`config.mk`:
```
export PLATFORM = ihp-sg13g2
export DESIGN_NAME = ex_alu_arbiter
export DESIGN_NICKNAME = d
export VERILOG_FILES = /design/src/rtl/ex_alu_arbiter.sv
export SDC_FILE = /design/constraint.sdc
export NUM_CORES = 1
export LEC_CHECK = 0
export CORE_MARGIN = 20
export CORE_UTILIZATION = 30
export DETAILED_ROUTE_END_ITERATION = 8
export DONT_BUFFER_PORTS = 1
export GPL_TIMING_DRIVEN = 0
export SLEW_MARGIN = 10
export SYNTH_ARGS = -nofsm -noshare
export SYNTH_HDL_FRONTEND = slang
export SYNTH_SLANG_ARGS = --single-unit
```
`constraint.sdc`:
```
create_clock -name soc_clk -period 1 [get_ports soc_clk]
set_input_delay 0.25 -clock soc_clk [delete_from_list [all_inputs] [get_ports soc_clk]]
set_output_delay 0.25 -clock soc_clk [all_outputs]
set_load 0.05 [all_outputs]
```
`src/rtl/ex_alu_arbiter.sv`:
```
`timescale 1ns/1ps
// Two-requester round-robin arbiter and sequencer for the shared EX-stage ALU.
// Latency: accept at E0, ALU start pulse E0-E1, response the cycle after the first WAIT-state alu_ready (or timeout).
// Backpressure: reqN_ready is combinational, only in IDLE with arb_hold low, one requester at a time; one op in flight.
module ex_alu_arbiter #(
  parameter int TIMEOUT_CYCLES = 8
) (
  input  logic        soc_clk,
  input  logic        EX_reset_n,
  input  logic        arb_hold,
  input  logic        req0_valid,
  output logic        req0_ready,
  input  logic [31:0] req0_dat1,
  input  logic [31:0] req0_dat2,
  input  logic [4:0]  req0_instr,
  input  logic        req1_valid,
  output logic        req1_ready,
  input  logic [31:0] req1_dat1,
  input  logic [31:0] req1_dat2,
  input  logic [4:0]  req1_instr,
  output logic        rsp_valid,
  output logic        rsp_id,
  output logic [31:0] rsp_result,
  output logic [3:0]  rsp_flags,
  output logic        rsp_timeout,
  output logic        busy,
  output logic        alu_dat_ready,
  output logic [31:0] alu_dat1,
  output logic [31:0] alu_dat2,
  output logic [4:0]  alu_instr,
  input  logic        alu_ready,
  input  logic        alu_overflow,
  input  logic        alu_zero,
  input  logic        alu_con_met,
  input  logic        alu_err,
  input  logic [31:0] alu_out
);

  typedef enum logic [1:0] {IDLE, ISSUE, WAIT, DONE} state_t;

  // Timer value on the last WAIT sample before the op is abandoned
  localparam logic [3:0] TMO_LAST = 4'(TIMEOUT_CYCLES - 1);

  state_t     state;
  logic       last_grant;
  logic       grant_id;
  logic [3:0] timer;
  logic       grant0;
  logic       grant1;

  // Round-robin pick: a lone requester wins, a tie goes to the one not served last.
  // Gated by reset so no ready leaks out while the block is held in reset.
  always_comb begin
    grant0 = 1'b0;
    grant1 = 1'b0;
    if (EX_reset_n && state == IDLE && !arb_hold) begin
      if (req0_valid && req1_valid) begin
        grant0 = last_grant;
        grant1 = !last_grant;
      end else begin
        grant0 = req0_valid;
        grant1 = req1_valid;
      end
    end
  end

  assign req0_ready = grant0;
  assign req1_ready = grant1;

  // Sequencer: accept, pulse the ALU start, wait for ready or timeout, then respond
  always_ff @(posedge soc_clk or negedge EX_reset_n) begin
    if (!EX_reset_n) begin
      state         <= IDLE;
      last_grant    <= 1'b1;
      grant_id      <= 1'b0;
      timer         <= 4'd0;
      busy          <= 1'b0;
      alu_dat_ready <= 1'b0;
      alu_dat1      <= 32'd0;
      alu_dat2      <= 32'd0;
      alu_instr     <= 5'd0;
      rsp_valid     <= 1'b0;
      rsp_id        <= 1'b0;
      rsp_result    <= 32'd0;
      rsp_flags     <= 4'd0;
      rsp_timeout   <= 1'b0;
    end else begin
      alu_dat_ready <= 1'b0;
      rsp_valid     <= 1'b0;
      case (state)
        IDLE: begin
          if (grant0 || grant1) begin
            grant_id      <= grant1;
            alu_dat1      <= grant1 ? req1_dat1 : req0_dat1;
            alu_dat2      <= grant1 ? req1_dat2 : req0_dat2;
            alu_instr     <= grant1 ? req1_instr : req0_instr;
            alu_dat_ready <= 1'b1;
            busy          <= 1'b1;
            state         <= ISSUE;
          end
        end
        ISSUE: begin
          // alu_ready is deliberately not looked at while the start pulse is out
          timer <= 4'd0;
          state <= WAIT;
        end
        WAIT: begin
          if (alu_ready) begin
            rsp_result  <= alu_out;
            rsp_flags   <= {alu_err, alu_con_met, alu_zero, alu_overflow};
            rsp_timeout <= 1'b0;
            rsp_id      <= grant_id;
            rsp_valid   <= 1'b1;
            last_grant  <= grant_id;
            state       <= DONE;
          end else if (timer == TMO_LAST) begin
            rsp_result  <= 32'd0;
            rsp_flags   <= 4'b1000;
            rsp_timeout <= 1'b1;
            rsp_id      <= grant_id;
            rsp_valid   <= 1'b1;
            last_grant  <= grant_id;
            state       <= DONE;
          end else begin
            timer <= timer + 4'd1;
          end
        end
        DONE: begin
          // Payload registers keep their value; only the valid pulse ends here
          busy  <= 1'b0;
          state <= IDLE;
        end
        default: state <= IDLE;
      endcase
    end
  end

endmodule

```
-- Word level (Yosys, flattened, before mapping)
Cells that the tools add are included.
- memory bits (read-only): 0
- output and inout bits: 112
- memories kept: 0
- bits in latches: 0
- bits in writable memories: 0
- bits in registers: 118
- input bits: 180
- equal/unequal tests: 8
- bitwise gates (word level): 0
- shift-type cells: 0
- multiplexer cells: 29
- add/sub/neg operators: 1
- order comparisons: 0
- reductions and logical operators: 15
- multipliers: 0
- divide/modulo/power cells: 0
- operators by type and width (operator ; number):
    two-way mux 32 bit ; 4
    two-way mux 4 bit ; 4
    two-way mux 1 bit ; 14
    case mux 2 bit (4 select lines) ; 1
    case mux 4 bit (2 select lines) ; 1
    AND reduction 2 bit ; 4
    two-way mux 2 bit ; 3
    nonzero test 2 bit ; 3
    two-way mux 5 bit ; 1
    adder 4 x 1 -> 4 bit (second input constant) ; 1
    == test 2 bit (second input constant) ; 2
    == test 4 x 3 -> 1 bit (second input constant) ; 1
    inequality test 2 bit (second input constant) ; 2
    logical AND 1 bit ; 3
    inequality test 3 bit (second input constant) ; 1
    AND reduction 3 bit ; 1
    == test 2 x 1 -> 1 bit (second input constant) ; 1
    zero test 1 bit ; 2
    zero test 2 bit ; 1
    inequality test 2 x 1 -> 1 bit (second input constant) ; 1
    case mux 1 bit (2 select lines) ; 1
    logical OR 1 bit ; 1

-- Depth between registers and ports, before layout
Gate-level depths: netlist of run 1.
- depth after elaboration: 7
- gate-level depth with buffers: 7

-- Worst setup path before layout of run 1
OpenSTA, ideal clock, no wires.
- kind: reg-to-output
- start point: reg state[0]
- end point: out req1_ready
- path buffers: 3
- data arrival time: 887 ps
- data required time: 750 ps
- cell stages (with the launch flop): 7
- path slack: -137 ps
- cell sequence: dfrbpq_1 > buf_16 > nor2_2 > nand4_1 > buf_8 > buf_16 > inv_1
- cells in the longest elaborated chain, start to end: 4
- RTL lines (what ; RTL line ; text):
    from (decl) ; 44 ; state_t state;
    from (signal assigned) ; 73 ; state <= IDLE;
    from (signal assigned) ; 99 ; state <= ISSUE;
    from (signal assigned) ; 105 ; state <= WAIT;
    zero test 2 bit ; 56 ; if (EX_reset_n && state == IDLE && !arb_hold) begin
    logical AND 1 bit (2 in a row) ; 56 ;
    two-way mux 1 bit ; 56 ;
    to (decl) ; 17 ; output logic req1_ready,
No other way between the ends.

-- Worst setup path after layout of run 1
- start point: reg last_grant
- end point: reg alu_dat2[18]
- cells in the longest elaborated chain, start to end: 5
- RTL lines (what ; RTL line ; text):
    from (decl) ; 45 ; logic last_grant;
    from (signal assigned) ; 114 ; last_grant <= grant_id;
    from (signal assigned) ; 122 ; last_grant <= grant_id;
    zero test 1 bit ; 59 ; grant1 = !last_grant;
    two-way mux 1 bit ; 57 ; if (req0_valid && req1_valid) begin
    two-way mux 1 bit ; 56 ;
    logical OR 1 bit ; 92 ; if (grant0 || grant1) begin
    AND reduction 2 bit (no source line) ; -- ;
    to (signal assigned) ; 95 ; alu_dat2 <= grant1 ? req1_dat2 : req0_dat2;
    to (decl) ; 29 ; output logic [31:0] alu_dat2,
Parallel ways exist; a longest one is shown, timed or not.
A chain may end at the register's enable or synchronous reset.

==> summary.txt, run 1 <==
Die
  – Initial Util: 0.306
  – Die W: 225 um
  – Die span in y: 225 um
  – I/O pin cnt: 292
  – Die ar.: 50500 um^2
  – Tap cells: 0
  – Core Area: 33400 um^2
  – Rows: 48

Clock tree
  – Clk sinks: 118
  – CTS clk-pin slew, worst paths: 0.02 ns
  – Clk buf depth: 3
  – CTS H-Tree Depth: 5
  – CTS Buf Count: 49
  – CTS root buffer: buf_8
  – Worst skew pair latency: 0.38 ns
  – CTS tree: done

Synthesis
  – Syn Inst Count: 403
  – Cell variety after synth: 24
  – Syn avg cell area: 25.4 um^2
  – Syn nets: 583
  – Synth top area share: 0.565
  – Synth top area cells: dfrbpq_1 56%, mux2_1 25%, a21o_1 4.6%
  – Seq/Total Area, Yosys: 0.565
  – Cell taking the most area after synthesis: dfrbpq_1
  – Mapped Area: 10200 um^2
  – Flop and latch count out of synthesis: 118
  – Warnings, synthesis: 1

Finish
  – Layout cell share with drive strength beyond 1: 0.381
  – Ant diodes: 0
  – Final nets: 709
  – Area growth syn-to-layout: 32.7%
  – Post-route insts no fill: 538

Drt
  – DRT antenna net count: 0
  – Initial drt markers: 161
  – Wire length per cell: 48.1 um
  – DR pass1 iterations: 4
  – Vias per inst: 6.71
  – Via count: 3612
  – Residual DRC: 0
  – Routed wire length: 25900 um

Worst setup path
  – Crit path from: last_grant$_DFFE_PN1P_
  – FF-to-FF Start: last_grant$_DFFE_PN1P_
  – Critical path's slowest cell: dfrbpq_1
  – CP required: 1.25 ns
  – Crit. path cell count: 11
  – Crit Path Class: reg2reg
  – Crit-path leading delay family: buffers and inverters
  – Worst path bufs/invs: 7
  – Flop2flop setup slack: -0.42 ns
  – Max FO, Critical Path: 8
  – Crit path DAT: 1.67 ns
  – Critical path cell sequence: nand2b_1, nand4_1, buf_8, buf_16, buf_1, buf_16, buf_16, buf_16, buf_16, mux2_1, mux2_1
  – Worst Setup Start Kind: register
  – Critical path endpoint category: register
  – R2r worst-path depth: 11
  – Slowest stage delay, CP: 0.20 ns
  – Top cell by count, worst path: buf_16
  – RR Endpoint: alu_dat2[18]$_DFFE_PN0P_

STA
  – Max Clock Freq: 705 MHz
  – RSZ-0062 raised after global routing: yes
  – Max-fanout violation count: 1
  – Clock Skew: 0.0192 ns
  – Slew margin rel.: 0.888
  – Final period utilization: 1.42
  – Fin Setup TNS: -39.54 ns
  – Slew @ Worst Pin: 0.281 ns
  – Fin crit period: 1.42 ns
  – Setup Viol. Count Final: 117
  – PnR worst setup slack: -0.419 ns
  – Hold Violations, Final: 9
  – WHS: -0.0182 ns
  – Final max-slew violation count: 0

Hold path
  – Hold Path Class: in2async

Power
  – Net Switching: 0.00782 W
  – Sw frac: 0.312
  – PwrDens: 1850 nW/um^2
  – Clk pwr share: 0.268
  – Comb pwr share: 0.156
  – Internal power: 0.0172 W
  – Peak supply drop: 17.7 mV
  – P_leak: 1390 nW
  – Flop pwr share: 0.576

Outcome
  – Violated checks: negative hold slack, max-fanout violations, negative setup slack
  – Outcome: finished with violations

Flow run
  – Max Cap Viol: 0

Placement
  – GP Congestion: 0.626
  – DPL Wire Length: 18900 um
  – I/O Buffers: 0
  – Placed Cells: 424

Global routing
  – Largest net degree at the start of global routing: 120
  – GRT overflow: 0
  – First-pass GRT wire length: 35900 um
  – GRT Util Overall: 0.0654
  – Initial antenna violation count: 0
  – Vias in the first global route: 3967
cell type report:
type	instances	area, um^2
Clock inverter	10	54.4
Inverter	7	72.6
Clock buffer	50	1510
Fill cell	1920	19900
Sequential cell	118	5900
Multi-Input combinational cell	252	3740
Buffer	20	591
Timing Repair Buffer	81	1710
Yosys cell counts:
master	count
a21o_1	37
a21oi_1	4
a221oi_1	2
a22oi_1	2
and2_1	38
buf_16	9
buf_2	1
buf_4	8
buf_8	8
dfrbpq_1	118
inv_1	6
inv_4	1
mux2_1	140
nand2_1	8
nand2b_1	4
nand3_1	1
nand4_1	1
nor2_1	7
nor2_2	1
nor2b_1	3
nor2b_2	1
nor3_1	1
o21ai_1	1
or2_2	1
flip-flops by register name, summed over array words and instances (netlist names):
register / count
alu_dat1: 32
alu_dat2: 32
rsp_result: 32
alu_instr: 5
rsp_flags: 4
timer: 4
state: 2
alu_dat_ready: 1
busy: 1
grant_id: 1
last_grant: 1
rsp_id: 1
rsp_timeout: 1
rsp_valid: 1
cell families after synthesis:
group,Yosys count,share of synthesized area
DFF,118,0.565
muxes,140,0.248
buffers and inverters,33,0.0748
AOI/OAI and AO/OA,46,0.0553
and+or+nand+nor,66,0.0567
per-stage QoR:
step | total power [W] | instance area, um^2 | util | worst slack, ns
after floorplan | 0.0159 | 10200 | - | -0.0495
after global placement | 0.0168 | 10200 | 0.306 | -0.286
after detailed placement | 0.0171 | 10400 | 0.311 | -0.666
after CTS | 0.0248 | 13100 | 0.392 | -0.414
after global routing | 0.0259 | 13600 | 0.406 | -0.515
final | 0.0251 | 13600 | 0.406 | -0.419
cell usage in the layout, fill, tap and decap left out:
| cell type | instances |
|---|---|
| nor2b_2 | 4 |
| dlygate4sd3_1 | 3 |
| nand2b_1 | 4 |
| nor2_2 | 3 |
| nand2_1 | 6 |
| a221oi_1 | 2 |
| dfrbpq_2 | 68 |
| dfrbpq_1 | 50 |
| and2_2 | 1 |
| buf_4 | 8 |
| nand2_2 | 2 |
| inv_16 | 1 |
| a21o_1 | 37 |
| or2_2 | 1 |
| nand3_1 | 1 |
| and2_1 | 37 |
| buf_2 | 9 |
| inv_4 | 1 |
| nand4_1 | 1 |
| inv_1 | 15 |
| a22oi_1 | 2 |
| nor3_2 | 1 |
| buf_1 | 28 |
| o21ai_1 | 1 |
| buf_16 | 43 |
| mux2_1 | 140 |
| nor2_1 | 5 |
| a21oi_1 | 1 |
| buf_8 | 60 |
| a21oi_2 | 3 |
how the worst max path moves through the flow:
stage / endpoint
after floorplan: alu_dat1[1]$_DFFE_PN0P_
after global placement: alu_dat2[6]$_DFFE_PN0P_
after detailed placement: rsp_result[7]$_DFFE_PN0P_
after CTS: req1_ready
after global routing: rsp_result[17]$_DFFE_PN0P_
final: alu_dat2[18]$_DFFE_PN0P_
layer usage:
metal	up-vias	track usage	routed length, um
Metal1	1786	-	-
Metal2	1760	0.163	14100
Metal3	66	0.103	11200
Metal4	0	0.00208	524
Metal5	-	0	0
worst register-to-register path, stage delays in order, from the launching register on:
cell and delay, ns:
dfrbpq_1 0.20, nand2b_1 0.08, nand4_1 0.17, buf_8 0.13, buf_16 0.07, buf_1 0.10
buf_16 0.09, buf_16 0.07, buf_16 0.07, buf_16 0.08, mux2_1 0.13, mux2_1 0.12
power groups by stage:
stage	combinational (W)	sequential [W]	clock [W]
after floorplan	0.00237	0.0136	0
after global placement	0.00263	0.0142	0
after detailed placement	0.00284	0.0142	0
after CTS	0.00379	0.0142	0.00676
after global routing	0.00421	0.0146	0.00708
final	0.00391	0.0144	0.00671
what timing repair did:
| action | 4_1_cts | 5_1_grt |
|---|---|---|
| setup endpoints to repair | 117 | 184 |
| pin swaps | 11 | 4 |
| hold buffers | 1 | 2 |
| endpoints found under the hold margin | 1 | 7 |
| resized for setup | 108 | 97 |
| setup buffers | 47 | 12 |
(Power assumes the default switching activity.)
==> inputs of run 2 (changes only) <==
CTS_BUF_LIST = sg13g2_buf_4 sg13g2_buf_8   (was not set)
clock period = 1.7 ns   (was 1 ns; I/O delays follow)
==> run 2 against run 1 <==
The run ends with max-fanout violations unresolved. Critical endpoint is now req1_ready. Via count shrank 5.1%. Worst hold slack improved by 0.25 ns. Critical path depth decreased by 4. Worst setup slack gained 0.56 ns. Die area stayed put. Largest cell class unchanged. Clock power is 54% lower.
==> summary.txt, run 2 (same netlist as run 1, synthesis figures left out) <==
Worst setup path
  – Crit path DAT: 1.14 ns
  – Crit-path leading delay family: buffers and inverters
  – Top cell by count, worst path: buf_16
  – Critical path endpoint category: output port
  – Critical path cell sequence: buf_16, buf_4, nor2_2, nand4_1, buf_8, buf_16, inv_4
  – CP required: 1.27 ns
  – Max FO, Critical Path: 8
  – Slowest stage delay, CP: 0.19 ns
  – Worst path bufs/invs: 5
  – Critical path's slowest cell: dfrbpq_2
  – Crit Path Class: reg2out
  – Worst Setup Start Kind: register

Power
  – Flop pwr share: 0.636
  – Net Switching: 0.00426 W
  – Total Power: 0.0131 W
  – Internal power: 0.00883 W
  – Peak supply drop: 7.80 mV
  – Clk pwr share: 0.237
  – Comb pwr share: 0.128
  – PwrDens: 1120 nW/um^2
  – Sw frac: 0.326
  – P_leak: 1460 nW

Die
  – Initial Util: 0.306
  – Die ar.: 50500 um^2
  – Rows: 48
  – Tap cells: 0
  – Die span in y: 225 um
  – Die W: 225 um
  – Core Area: 33400 um^2
  – I/O pin cnt: 292

Global routing
  – Initial antenna violation count: 0
  – GRT Util Overall: 0.0626
  – Largest net degree at the start of global routing: 120
  – GRT overflow: 0
  – First-pass GRT wire length: 34200 um
  – Vias in the first global route: 3754

Finish
  – Ant diodes: 0
  – Biggest regs: alu_dat1: 32 flops, alu_dat2: 32 flops, rsp_result: 32 flops
  – Final instance area: 11700 um^2
  – Commonest non-fill, non-tap cell in the layout: mux2_1
  – Most frequent cells in the layout: 140 x mux2_1, 117 x dfrbpq_1, 57 x buf_8
  – Final nets: 659
  – Layout cell share with drive strength beyond 1: 0.175
  – Area growth syn-to-layout: 13.9%
  – Layout fillers: 2048

Clock tree
  – Clk buf depth: 3
  – Worst skew pair latency: 0.30 ns
  – CTS H-Tree Depth: 5
  – CTS Buf Count: 49
  – CTS Hold Buffers Added: 0
  – CTS clk-pin slew, worst paths: 0.02 ns
  – CTS tree: done
  – CTS root buffer: buf_8
  – Clk sinks: 118

Drt
  – Metal3 routed WL: 10900 um
  – Initial drt markers: 137
  – Top routing layer used: Metal5
  – DRT antenna net count: 0
  – Metal4 Wirelength: 584 um
  – Via count: 3426
  – Vias per inst: 7.03
  – Residual DRC: 0
  – Routed wire length: 24000 um
  – Wl on Metal2: 12600 um
  – DR pass1 iterations: 4
  – Wire length per cell: 49.4 um

STA
  – Final period utilization: 0.919
  – RSZ-0062 raised after global routing: no
  – Slew @ Worst Pin: 0.288 ns
  – Clock Skew: 0.00529 ns
  – Max Clock Freq: 640 MHz
  – Hold Violations, Final: 0
  – Fin crit period: 1.56 ns
  – Final max-slew violation count: 0
  – Max-fanout violation count: 1
  – Slew margin rel.: 0.885
  – WHS: 0.229 ns
  – Setup Viol. Count Final: 0
  – Fin Setup TNS: 0 ns

Flow run
  – Max Cap Viol: 0

Outcome
  – Violated checks: max-fanout violations
  – Outcome: finished with violations

Hold path
  – Hold Path Class: in2reg

Placement
  – DPL Wire Length: 19200 um
  – Area post-placement: 10400 um^2
  – GP Congestion: 0.626
  – I/O Buffers: 0
[run 2: changes by cell type in the layout (fill, tap and decap cells not counted), moves of 6 or more]
| cell | before | now |
|---|---|---|
| dfrbpq_1 | 50 | 117 |
| buf_16 | 43 | 9 |
| buf_1 | 28 | 22 |
| buf_2 | 9 | 1 |
| dfrbpq_2 | 68 | 1 |
[run 2: path summary, 6_finish.rpt]
| check | from | endpoint | slack [ns] | cells past startpoint |
|---|---|---|---|---|
| setup reg to reg | state[1]$_DFFE_PN0P_ | alu_dat1[29]$_DFFE_PN0P_ | 0.15 | 10 |
| setup / recovery | state[1]$_DFFE_PN0P_ | req1_ready | 0.14 | 7 |
| max in group asynchronous | EX_reset_n | alu_dat1[21]$_DFFE_PN0P_ | 1.33 | 0 |
| min in group asynchronous | EX_reset_n | rsp_result[22]$_DFFE_PN0P_ | 0.24 | 0 |
| hold / removal | alu_err | rsp_flags[3]$_DFFE_PN0P_ | 0.23 | 2 |
| hold reg to reg | timer[3]$_DFFE_PN0P_ | timer[3]$_DFFE_PN0P_ | 0.29 | 2 |
[run 2: routing by layer]
metal / track usage / up-vias
Metal1: - / 1682
Metal4: 0.000346 / 2
Metal5: 0 / -
Metal3: 0.100 / 68
Metal2: 0.156 / 1674
[run 2: power groups by stage]
stage          Combinational (W)  Sequential [W]  Clock (W)
3_3_place_gp             0.00154         0.00837          0
6_report                 0.00167         0.00832    0.00310
4_1_cts                  0.00168         0.00837    0.00315
5_1_grt                  0.00183         0.00845    0.00329
2_1_floorplan            0.00139         0.00797          0
3_5_place_dp             0.00167         0.00837          0
[run 2: repair_timing]
item	in CTS	in global routing
resized for setup	5	1
endpoints found under the setup margin	2	1
setup buffers	0	2
pin swaps	1	1
[run 2: area by class of cell]
type,instances,area [um^2],area share
plain buffers,26,722,0.0619
clock buffers,49,1160,0.0991
clock inverters,10,54.4,0.00467
inverters,7,49.0,0.00420
multi-input cells,252,3690,0.317
flip-flops and latches,118,5780,0.496
repair buffers,25,203,0.0174
[run 2: through the flow]
stage | std cells | setup slack [ns] | util
2_1_floorplan | 403 | 0.213 | -
3_3_place_gp | 403 | 0.000881 | 0.306
3_5_place_dp | 424 | -0.0219 | 0.311
4_1_cts | 483 | 0.0160 | 0.347
5_1_grt | 487 | 0.0279 | 0.349
6_report | 487 | 0.138 | 0.349
[run 2: worst reg2reg max path, stage by stage, from the launching register on]
cell and delay [ns]:
dfrbpq_2 0.19, buf_16 0.07, buf_4 0.08, nor2_2 0.06
nand4_1 0.16, buf_8 0.12, buf_4 0.11, buf_16 0.10
buf_1 0.20, mux2_1 0.19, mux2_1 0.13
